### src/rtl/bus_responder.sv
// bus_responder: answers memory/register requests from the fetcher and
// execution units. Register selections (X, Y) answer in one cycle; memory
// selections go through a wait-stated RAM port.
// Optional feature macro: RAM_MIRROR_EN folds 0x0800-0x1FFF onto 0x0000-0x07FF.

`ifndef REG_WIDTH
`define REG_WIDTH 8
`endif
`ifndef ADDR_WIDTH
`define ADDR_WIDTH 16
`endif
`ifndef SELECTOR_MEM
`define SELECTOR_MEM 4'h0
`endif
`ifndef SELECTOR_X
`define SELECTOR_X 4'h1
`endif
`ifndef SELECTOR_Y
`define SELECTOR_Y 4'h2
`endif

module bus_responder #(
    parameter int REG_WIDTH  = `REG_WIDTH,
    parameter int ADDR_WIDTH = `ADDR_WIDTH,
    parameter int MEM_WAIT   = 0
) (
    input  logic                  phi1,
    input  logic                  reset_n,
    input  logic                  req,
    input  logic                  we,
    input  logic [ADDR_WIDTH-1:0] addr,
    input  logic [3:0]            fetch_selector,
    input  logic [REG_WIDTH-1:0]  wdata,
    input  logic [REG_WIDTH-1:0]  reg_x,
    input  logic [REG_WIDTH-1:0]  reg_y,
    input  logic [REG_WIDTH-1:0]  mem_rdata,
    output logic [ADDR_WIDTH-1:0] mem_addr,
    output logic [REG_WIDTH-1:0]  mem_wdata,
    output logic                  mem_re,
    output logic                  mem_we,
    output logic [REG_WIDTH-1:0]  data_out,
    output logic                  data_valid,
    output logic                  wr_done,
    output logic                  busy,
    output logic                  sel_err
);

    localparam logic [2:0] WAIT_INIT = 3'(MEM_WAIT);

    typedef enum logic {
        IDLE,
        ACCESS
    } state_t;

    state_t                  state_q;
    logic [2:0]              waitCnt_q;
    logic [ADDR_WIDTH-1:0]   memAddr_q;
    logic [REG_WIDTH-1:0]    memWdata_q;
    logic                    memRe_q;
    logic                    memWe_q;
    logic [REG_WIDTH-1:0]    dataOut_q;
    logic                    dataValid_q;
    logic                    wrDone_q;
    logic                    busy_q;
    logic                    selErr_q;
    logic [ADDR_WIDTH-1:0]   mappedAddr_d;

    // Translate the request address into the RAM address (mirror folding when enabled).
    always_comb begin
        mappedAddr_d = addr;
`ifdef RAM_MIRROR_EN
        if (addr < ADDR_WIDTH'(32'h2000)) begin
            mappedAddr_d        = '0;
            mappedAddr_d[10:0]  = addr[10:0];
        end
`endif
    end

    // Request FSM: decodes selectors in IDLE, counts wait states in ACCESS, all outputs registered.
    always_ff @(posedge phi1 or negedge reset_n) begin
        if (!reset_n) begin
            state_q     <= IDLE;
            waitCnt_q   <= '0;
            memAddr_q   <= '0;
            memWdata_q  <= '0;
            memRe_q     <= 1'b0;
            memWe_q     <= 1'b0;
            dataOut_q   <= '0;
            dataValid_q <= 1'b0;
            wrDone_q    <= 1'b0;
            busy_q      <= 1'b0;
            selErr_q    <= 1'b0;
        end else begin
            dataValid_q <= 1'b0;
            wrDone_q    <= 1'b0;
            selErr_q    <= 1'b0;
            case (state_q)
                IDLE: begin
                    if (req) begin
                        case (fetch_selector)
                            `SELECTOR_X: begin
                                dataOut_q   <= reg_x;
                                dataValid_q <= 1'b1;
                            end
                            `SELECTOR_Y: begin
                                dataOut_q   <= reg_y;
                                dataValid_q <= 1'b1;
                            end
                            `SELECTOR_MEM: begin
                                memAddr_q <= mappedAddr_d;
                                busy_q    <= 1'b1;
                                waitCnt_q <= WAIT_INIT;
                                state_q   <= ACCESS;
                                if (we) begin
                                    memWe_q    <= 1'b1;
                                    memWdata_q <= wdata;
                                end else begin
                                    memRe_q <= 1'b1;
                                end
                            end
                            default: begin
                                dataOut_q   <= '0;
                                dataValid_q <= 1'b1;
                                selErr_q    <= 1'b1;
                            end
                        endcase
                    end
                end
                ACCESS: begin
                    if (waitCnt_q != 3'd0) begin
                        waitCnt_q <= waitCnt_q - 3'd1;
                    end else begin
                        if (memWe_q) begin
                            wrDone_q <= 1'b1;
                        end else begin
                            dataOut_q   <= mem_rdata;
                            dataValid_q <= 1'b1;
                        end
                        memRe_q <= 1'b0;
                        memWe_q <= 1'b0;
                        busy_q  <= 1'b0;
                        state_q <= IDLE;
                    end
                end
            endcase
        end
    end

    assign mem_addr   = memAddr_q;
    assign mem_wdata  = memWdata_q;
    assign mem_re     = memRe_q;
    assign mem_we     = memWe_q;
    assign data_out   = dataOut_q;
    assign data_valid = dataValid_q;
    assign wr_done    = wrDone_q;
    assign busy       = busy_q;
    assign sel_err    = selErr_q;

endmodule

### config.mk
export PLATFORM = ihp-sg13g2
export DESIGN_NAME = bus_responder
export DESIGN_NICKNAME = d
export VERILOG_FILES = /design/src/rtl/bus_responder.sv
export SDC_FILE = /design/constraint.sdc
export NUM_CORES = 1
export LEC_CHECK = 0
export BUFFER_PORTS_ARGS = -buffer_cell sg13g2_buf_2
export CORE_AREA = 18 18 103 106
export CTS_CLUSTER_DIAMETER = 30
export DETAILED_ROUTE_END_ITERATION = 10
export DIE_AREA = 0 0 121 124
export GPL_ROUTABILITY_DRIVEN = 0
export HOLD_SLACK_MARGIN = 0.1
export PLACE_DENSITY = 0.79
export SYNTH_ARGS = -nofsm -noshare
export SYNTH_HDL_FRONTEND = slang
export SYNTH_SLANG_ARGS = --single-unit
### constraint.sdc
create_clock -name phi1 -period 2.1 [get_ports phi1]
set_clock_uncertainty 0.05 [all_clocks]
set_input_delay 0 -clock phi1 [delete_from_list [all_inputs] [get_ports phi1]]
set_output_delay 0 -clock phi1 [all_outputs]
set_load 0.005 [all_outputs]
### ihp-sg13g2_excerpts/config.mk
# Some lines of ihp-sg13g2/config.mk
# The design's config.mk overrides what is set with ?=.
export DONT_USE_CELLS += \
sg13g2_lgcp_1 \
sg13g2_sighold \
sg13g2_slgcp_1 \
sg13g2_dfrbp_2
export MIN_ROUTING_LAYER    ?= Metal2
export MAX_ROUTING_LAYER    ?= Metal5
### ihp-sg13g2_excerpts/tech.lef
# Some lines of ihp-sg13g2/lef/sg13g2_tech.lef
LAYER Metal1
  TYPE ROUTING ;
  DIRECTION HORIZONTAL ;
  PITCH 0.42 ;
  WIDTH 0.16 ;
END Metal1
LAYER Metal2
  TYPE ROUTING ;
  DIRECTION VERTICAL ;
  PITCH 0.48 ;
  WIDTH 0.20 ;
END Metal2
LAYER Metal3
  TYPE ROUTING ;
  DIRECTION HORIZONTAL ;
  PITCH 0.42 ;
  WIDTH 0.20 ;
END Metal3
LAYER Metal4
  TYPE ROUTING ;
  DIRECTION VERTICAL ;
  PITCH 0.48 ;
  WIDTH 0.20 ;
END Metal4
LAYER Metal5
  TYPE ROUTING ;
  DIRECTION HORIZONTAL ;
  PITCH 0.42 ;
  WIDTH 0.20 ;
END Metal5
# Some lines of ihp-sg13g2/lef/sg13g2_stdcell.lef
SITE CoreSite
  CLASS CORE ;
  SIZE 0.48 BY 3.78 ;
END CoreSite
### ihp-sg13g2_excerpts/setRC.tcl
# Some lines of ihp-sg13g2/setRC.tcl
# Resistance in kohm and capacitance in pF, per um of wire. Final timing uses extracted values instead.
set_layer_rc -layer Metal2 -resistance 2.53519E-03 -capacitance 1.69121E-04
set_layer_rc -layer Metal3 -resistance 1.54329E-03 -capacitance 1.82832E-04
set_layer_rc -layer Metal4 -resistance 6.31424E-04 -capacitance 1.66454E-04
set_layer_rc -layer Metal5 -resistance 6.84051E-04 -capacitance 8.57431E-05
set_wire_rc -signal -resistance 2.07259E-03 -capacitance 1.73072E-04
set_wire_rc -clock -resistance 2.48603E-03 -capacitance 1.44812E-04
### ihp-sg13g2_excerpts/cells.lib
/* Excerpt of the cell library that the flow read, with its values unchanged. Cells: for some kinds
   of gate, the type with the most total area after synthesis. It also covers part of the worst
   setup path after layout. Some of that path's arcs have their delay table, with only the index
   points near the path's slews and loads. Other cells, attributes and tables are omitted. */
/* ihp-sg13g2/lib/sg13g2_stdcell_typ_1p20V_25C.lib */
library (sg13g2_stdcell_typ_1p20V_25C) {
  delay_model : table_lookup;
  capacitive_load_unit (1,pf);
  leakage_power_unit : "1pW";
  time_unit : "1ns";
  voltage_unit : "1V";
  nom_temperature : 25;
  nom_voltage : 1.2;
  operating_conditions (sg13g2_stdcell_typ_1p20V_25C) {
    process : 1;
    temperature : 25;
    voltage : 1.2;
  }
  lu_table_template (TIMING_DELAY_7x7ds1) {
    variable_1 : input_net_transition;
    variable_2 : total_output_net_capacitance;
  }
  cell (sg13g2_buf_1) {
    area : 7.2576;
    cell_leakage_power : 110.317;
    pin (X) {
      direction : "output";
      function : "A";
      max_capacitance : 0.3;
      timing () {
        related_pin : "A";
        timing_sense : positive_unate;
        timing_type : combinational;
        cell_fall (TIMING_DELAY_7x7ds1) {
          index_1 ("0.0186, 0.0966, 0.174");
          index_2 ("0.001, 0.0234");
          values ( \
            "0.0526983, 0.107891", \
            "0.0854813, 0.142136", \
            "0.105421, 0.163464" \
          );
        }
      }
    }
    pin (A) {
      direction : "input";
      capacitance : 0.00226339;
    }
  }
  cell (sg13g2_dfrbpq_1) {
    area : 48.9888;
    cell_leakage_power : 510.516;
    pin (Q) {
      direction : "output";
      function : "IQ";
      max_capacitance : 0.3;
      timing () {
        related_pin : "CLK";
        timing_sense : non_unate;
        timing_type : rising_edge;
        cell_fall (TIMING_DELAY_7x7ds1) {
          index_1 ("0.0186, 0.0966");
          index_2 ("0.001, 0.0234");
          values ( \
            "0.154285, 0.209118", \
            "0.191894, 0.246853" \
          );
        }
      }
    }
    pin (CLK) {
      direction : "input";
      capacitance : 0.00276968;
    }
    pin (D) {
      direction : "input";
      capacitance : 0.00141962;
    }
    pin (RESET_B) {
      direction : "input";
      capacitance : 0.00508666;
    }
    ff (IQ,IQN) {
      clear : "RESET_B'";
      clocked_on : "CLK";
      next_state : "D";
    }
  }
  cell (sg13g2_mux2_1) {
    area : 18.144;
    cell_leakage_power : 246.339;
    pin (X) {
      direction : "output";
      function : "(!S*A0)+(S*A1)";
      max_capacitance : 0.3;
      timing () {
        related_pin : "A0";
        timing_sense : positive_unate;
        timing_type : combinational;
        cell_rise (TIMING_DELAY_7x7ds1) {
          index_1 ("0.0186, 0.0966");
          index_2 ("0.001, 0.0234");
          values ( \
            "0.0777625, 0.147273", \
            "0.112718, 0.182556" \
          );
        }
      }
    }
    pin (A0) {
      direction : "input";
      capacitance : 0.00278055;
    }
    pin (A1) {
      direction : "input";
      capacitance : 0.00288461;
    }
    pin (S) {
      direction : "input";
      capacitance : 0.00505031;
    }
  }
  cell (sg13g2_nand2b_1) {
    area : 9.072;
    pin (Y) {
      direction : "output";
      function : "!(!A_N*B)";
      max_capacitance : 0.3;
      timing () {
        related_pin : "B";
        timing_sense : negative_unate;
        timing_type : combinational;
        cell_rise (TIMING_DELAY_7x7ds1) {
          index_1 ("0.0966, 0.174");
          index_2 ("0.001, 0.0234");
          values ( \
            "0.0523392, 0.133828", \
            "0.0661732, 0.168479" \
          );
        }
      }
    }
    pin (A_N) {
      direction : "input";
      capacitance : 0.00224218;
    }
    pin (B) {
      direction : "input";
      capacitance : 0.00302537;
    }
  }
  cell (sg13g2_nand3b_1) {
    area : 12.7008;
    cell_leakage_power : 134.524;
    pin (Y) {
      direction : "output";
      function : "!(!A_N*B*C)";
      max_capacitance : 0.3;
    }
    pin (A_N) {
      direction : "input";
      capacitance : 0.00222256;
    }
    pin (B) {
      direction : "input";
      capacitance : 0.00297309;
    }
    pin (C) {
      direction : "input";
      capacitance : 0.00298984;
    }
  }
  cell (sg13g2_nor4_2) {
    area : 21.7728;
    pin (Y) {
      direction : "output";
      function : "!(A+B+C+D)";
      max_capacitance : 0.6;
      timing () {
        related_pin : "A";
        timing_sense : negative_unate;
        timing_type : combinational;
        cell_rise (TIMING_DELAY_7x7ds1) {
          index_1 ("0.0186, 0.0966");
          index_2 ("0.001, 0.0468");
          values ( \
            "0.111204, 0.386114", \
            "0.13666, 0.41212" \
          );
        }
      }
    }
    pin (A) {
      direction : "input";
      capacitance : 0.00575888;
    }
    pin (B) {
      direction : "input";
      capacitance : 0.00571716;
    }
    pin (C) {
      direction : "input";
      capacitance : 0.00567206;
    }
    pin (D) {
      direction : "input";
      capacitance : 0.00553397;
    }
  }
  cell (sg13g2_o21ai_1) {
    area : 9.072;
    cell_leakage_power : 126.64;
    pin (Y) {
      direction : "output";
      function : "!((A1+A2)*B1)";
      max_capacitance : 0.3;
    }
    pin (A1) {
      direction : "input";
      capacitance : 0.00337155;
    }
    pin (A2) {
      direction : "input";
      capacitance : 0.0033406;
    }
    pin (B1) {
      direction : "input";
      capacitance : 0.00320963;
    }
  }
}
* Word level (Yosys, flattened, before mapping)
Index checks and enable logic that the tools add are counted.
** Operators by class
- $add $sub $neg :: 1
- Equality and inequality tests :: 10
- Mux-type cells :: 36
- Bitwise gates (word level) :: 1
- Reductions and logical operators :: 10
** Operator list (number)
- two-way mux 8 bit :: 3
- one-hot mux 8 bit (3 select lines) :: 1
- two-way mux 1 bit :: 22
- one-hot mux 8 bit (2 select lines) :: 1
- AND reduction 4 bit :: 4
- != test 2 bit, second input constant :: 6
- one-hot mux 1 bit (2 select lines) :: 5
- two-way mux 3 bit :: 3
- AND reduction 3 bit :: 3
- one-hot mux 3 bit (2 select lines) :: 1
- equality test 4 x 1 -> 1 bit, second input constant :: 1
- equality test 4 x 2 -> 1 bit, second input constant :: 1
- zero test 4 bit :: 1
- != test 2 x 1 -> 1 bit, second input constant :: 2
- nonzero test 3 bit :: 1
- OR reduction 3 bit :: 1
- subtractor 3 x 1 -> 3 bit, second input constant :: 1
- inverter 1 bit :: 1
** Word-level totals
- Register bits :: 42
- Input bits :: 56
- Output and inout bits :: 38

* Logic depth before layout (Yosys ltp)
- Depth after elaboration :: 5
- Depth in mapped cells :: 7

* Worst setup path after synthesis
OpenSTA, ideal clock, no wires.
- Path kind :: flip-flop to flip-flop
- From :: register state_q
- To :: register memWdata_q[0], in the netlist mem_wdata[0]
- Library setup time :: 0.118 ns
- Arrival :: 1.078 ns
- Slack :: 0.854 ns
- Stages on the path, launching flop included :: 8
- Period minus slack after synthesis :: 1.246 ns
- Cell sequence :: dfrbpq_1 buf_8 nor4_2 nand3b_1 buf_2 or2_1 buf_4 mux2_1
** Between the ends
- Word-level cells in the longest chain between the ends :: 2
** Ends and longest elaborated chain
- start: declaration :: line 55 : state_t state_q;
- start signal: assignment :: line 82 : state_q <= IDLE;
- start signal: assignment :: line 113 : state_q <= ACCESS;
- start signal: assignment :: line 142 : state_q <= IDLE;
- inverter 1 bit (no source line)
- AND reduction 4 bit (no source line)
- end signal: assignment :: line 116 : memWdata_q <= wdata;
- end: declaration :: line 58 : logic [REG_WIDTH-1:0] memWdata_q;
Every way passes these cells.
A chain may end at the register's enable or synchronous reset.

* Final worst setup path
- From :: register state_q
- To :: register dataOut_q[0], in the netlist data_out[0]
** Between the ends
- Word-level cells in the longest chain between the ends :: 3
** Ends and longest elaborated chain
- inverter 1 bit (no source line)
- != test 2 bit (no source line)
- AND reduction 4 bit (no source line)
- end signal: assignment :: line 102 : dataOut_q <= reg_x;
- end signal: assignment :: line 106 : dataOut_q <= reg_y;
- end signal: assignment :: line 136 : dataOut_q <= mem_rdata;
- end: declaration :: line 61 : logic [REG_WIDTH-1:0] dataOut_q;
Parallel ways exist; a longest one is shown, timed or not.

* Cells and area after synthesis, for the excerpt's cell types
** Cells by type
- dfrbpq_1 :: number 42, area 2057.5 um^2
- mux2_1 :: number 32, area 580.6 um^2
- o21ai_1 :: number 14, area 127.0 um^2
- nand3b_1 :: number 9, area 114.3 um^2
- nand2b_1 :: number 9, area 81.6 um^2
- buf_1 :: number 6, area 43.5 um^2
- nor4_2 :: number 1, area 21.8 um^2
- types not in the excerpt (16) :: number 48, area 424.5 um^2
- total :: number 161, area 3451.0 um^2

* Worst setup path after layout, arc by arc
Loads are pin plus wire capacitance. Wire resistance can move a delay away from a plain table lookup.
** Launch
- Path kind :: flip-flop to flip-flop
- Clock arrival at the launching flip-flop :: 0.2200 ns
** Arc by arc
- dfrbpq_1 :: timing arc CLK -> Q, edges rise -> fall, input wire delay 0.0000 ns, slew at the input 0.0451 ns, output load 0.0230 pF, arc delay 0.2208 ns
- buf_1 :: timing arc A -> X, edges fall -> fall, input wire delay 0.0001 ns, slew at the input 0.0770 ns, output load 0.0209 pF, arc delay 0.1270 ns
- nor4_2 :: timing arc A -> Y, edges fall -> rise, input wire delay 0.0002 ns, slew at the input 0.0733 ns, output load 0.0074 pF, arc delay 0.1677 ns
- buf_1 :: timing arc A -> X, edges rise -> rise, input wire delay 0.0000 ns, slew at the input 0.1257 ns, output load 0.0346 pF, arc delay 0.1884 ns
- nand3_1 :: timing arc C -> Y, edges rise -> fall, input wire delay 0.0002 ns, slew at the input 0.1469 ns, output load 0.0070 pF, arc delay 0.1334 ns
- nand2b_1 :: timing arc B -> Y, edges fall -> rise, input wire delay 0.0001 ns, slew at the input 0.0979 ns, output load 0.0043 pF, arc delay 0.0645 ns
- dlygate4sd3_1 :: timing arc A -> X, edges rise -> rise, input wire delay 0.0000 ns, slew at the input 0.0467 ns, output load 0.0050 pF, arc delay 0.3737 ns
- mux2_1 :: timing arc A0 -> X, edges rise -> rise, input wire delay 0.0000 ns, slew at the input 0.0416 ns, output load 0.0033 pF, arc delay 0.0952 ns
** End of the path
- Arrival :: 1.5914 ns
- Data required time :: 2.1520 ns
- Slack :: 0.5606 ns

==> results.json <==
{
  "status": "complete, no violations",
  "slowest_delay_ns": 0.37,
  "grt_pass1_wl_um": 12000,
  "grt_max_degree": 9,
  "first_iter_violations": 104,
  "crit_buf_inv": 3,
  "worst_slew_pin_slew_ns": 0.303,
  "drv_cap": 0,
  "first_pass_iters": 4,
  "combPwrFrac": 0.156,
  "ctsResizeCount": 0,
  "fin_crit_sh": 0.733,
  "synth_warnings": 1,
  "wire_per_inst_um": 24.6,
  "critPathKind": "register to register",
  "p_leak_nw": 180,
  "area_growth_pct": 50.9,
  "synth-seq-area-share": 0.596,
  "peakVddDrop_mv": 5.70,
  "syn_area_um2": 3450,
  "antenna_cells": 0,
  "well_tap_count": 0,
  "via_per_inst": 5.16,
  "rows": 23,
  "synth_top_cells_by_area": "dfrbpq_1 (60%), mux2_1 (17%), o21ai_1 (3.7%)",
  "rsz0062_at_grt": "false",
  "nets": 372,
  "seqCellArea_um2": 2060,
  "die_h_um": 124,
  "use_metal3": 0.103,
  "layout_min_cycle_time_ns": 1.54,
  "num_vias": 1651,
  "drtAntennaViolNets": 0,
  "grt_util_metal4": 0,
  "busiest_layer": "Metal2",
  "grtUsageTotal": 0.0738,
  "pre_cts_slack_ns": 0.604,
  "die_w_um": 121,
  "layout-drive-gt1-share": 0.322,
  "core_area_um2": 7340,
  "finalHoldViolations": 0,
  "synth_cells": 161,
  "numCtsBuffers": 9,
  "final_common_cell": "buf_2",
  "syn-num-nets": 217,
  "dp.final_hpwl_um": 6030,
  "cts.htree.levels": 3,
  "setup_tns_ns": 0,
  "hold_path_class": "input pin to register",
  "crit_fanout": 8,
  "clock_latency_ns": 0.22,
  "p_int_mw": 1.60,
  "yosysTopAreaCell": "dfrbpq_1",
  "cts_setup_buffers": 0,
  "clkTransAtPathRegs_ns": 0.05,
  "cp.required_ns": 2.15,
  "p_per_area_nw_per_um2": 366,
  "max-slew-margin-rel": 0.879,
  "startpoint_type": "register",
  "synthFlopType": "dfrbpq_1",
  "cpLargestDelayFamily": "buffers and inverters",
  "cts_buffer_depth": 2,
  "maxSlewViolCount": 0,
  "setup_ws_ns": 0.561,
  "gr-total-overflow": 0,
  "drc_errors": 0,
  "crit_chain": "buf_1 -> nor4_2 -> buf_1 -> nand3_1 -> nand2b_1 -> dlygate4sd3_1 -> mux2_1",
  "cts_root_buf": "buf_4",
  "multi_input_area_um2": 1250,
  "cts_hold_buf": 45,
  "cp.arrival_ns": 1.59,
  "cp_slowest_cell": "dlygate4sd3_1",
  "grt_pass1_vias": 1753,
  "die_area_um2": 15000,
  "cts_tree": "done",
  "clockPowerShare": 0.176,
  "antenna_found_initial": 0,
  "fmax_mhz": 650,
  "p_sw_frac": 0.162,
  "portBuffers": 93,
  "syn-mean-instance-area_um2": 21.4,
  "grt_use_metal2": 0.202,
  "initial_core_util": 0.470,
  "final_cell_mix": "buf_2 (93), dlygate4sd3_1 (45), dfrbpq_1 (42)",
  "cts_sinks": 42,
  "fill_cells": 324,
  "p_sw_uw": 309,
  "drt_wl_total_um": 7880,
  "yosysTopAreaCellShare": 0.596,
  "crit_path_end_kind": "register",
  "ys_ff_latch": 42,
  "power_frac_seq": 0.669,
  "yosysUniqueCellTypes": 23,
  "ios": 94,
  "crit_top_cell": "buf_1",
  "setup_viol": 0,
  "drv_fanout": 0
}
-- worst reg2reg max path, delay by kind of cell, from the launching register on --
| kind | cells | stage delay (ns) |
|---|---|---|
| flops | 1 | 0.22 |
| simple gates | 3 | 0.36 |
| buf+inv | 3 | 0.69 |
| mux | 1 | 0.10 |
-- power groups by stage --
stage / Combinational [mW] / Clock [mW] / Sequential, mW
2_1_floorplan: 0.0890 / 0 / 1.28
3_3_place_gp: 0.241 / 0 / 1.29
3_5_place_dp: 0.247 / 0 / 1.29
4_1_cts: 0.297 / 0.345 / 1.28
5_1_grt: 0.322 / 0.381 / 1.28
6_report: 0.296 / 0.335 / 1.27
-- cell families (layout without fill, tap and decap cells) --
| logic type | Yosys count | after routing | share of synthesized area |
|---|---|---|---|
| simple gates | 52 | 52 | 0.147 |
| flops | 42 | 42 | 0.596 |
| mux | 32 | 32 | 0.168 |
| compound gates | 18 | 18 | 0.0478 |
| buf+inv | 17 | 176 | 0.0410 |
-- flip-flops by register name, summed over array words and instances, names as in the netlist --
signal / count
mem_wdata: 8
data_valid: 1
waitCnt_q: 3
wr_done: 1
sel_err: 1
mem_addr: 16
data_out: 8
busy: 1
mem_we: 1
mem_re: 1
state_q: 1
-- area by class of cell --
cell class	instances	area share
clock inverter	6	0.00627
timing repair buffer	155	0.327
clock buffer	9	0.0251
inverter	6	0.00627
multi-input combinational	102	0.240
sequential	42	0.395
-- cells in the mapped netlist, types with 2 or more instances --
cell type,count
buf_1,6
nand3b_1,9
nand3_1,8
nand2b_1,9
inv_1,6
nor2_1,2
nand2_1,11
mux2_1,32
dfrbpq_1,42
nor2b_1,3
o21ai_1,14
a21oi_1,3
and2_1,3
or2_1,2
buf_2,3
-- stage by stage --
step / instance area (um^2) / hold WS (ns) / instances / power [mW] / utilization
global route: 5210 / 0.137 / 320 / 1.99 / 0.709
finish: 5210 / 0.112 / 320 / 1.91 / 0.709
CTS: 5210 / 0.102 / 320 / 1.92 / 0.709
global placement: 4310 / 0.141 / 260 / 1.53 / 0.587
detailed placement: 4310 / 0.143 / 260 / 1.53 / 0.587
floorplan: 3450 / 0.0470 / 161 / 1.37 / -
-- routing by layer --
| layer | vias up | share of wire | wire length, um |
|---|---|---|---|
| Metal1 | 901 | - | - |
| Metal2 | 721 | 0.60 | 4690 |
| Metal3 | 29 | 0.38 | 3010 |
| Metal4 | 0 | 0.022 | 171 |
| Metal5 | - | 0 | 0 |
-- path summary, 6_finish.rpt --
kind,end,start,slack (ns),cells past startpoint
max,data_out[0],state_q,0.56,7
min,data_out[1],mem_rdata[1],0.11,5
max reg2reg,data_out[0],state_q,0.56,7
min reg2reg,wr_done,mem_we,0.24,1
max in group asynchronous,mem_we,reset_n,1.18,4
min in group asynchronous,mem_addr[12],reset_n,0.32,2
Power figures use the tool's default switching activity.
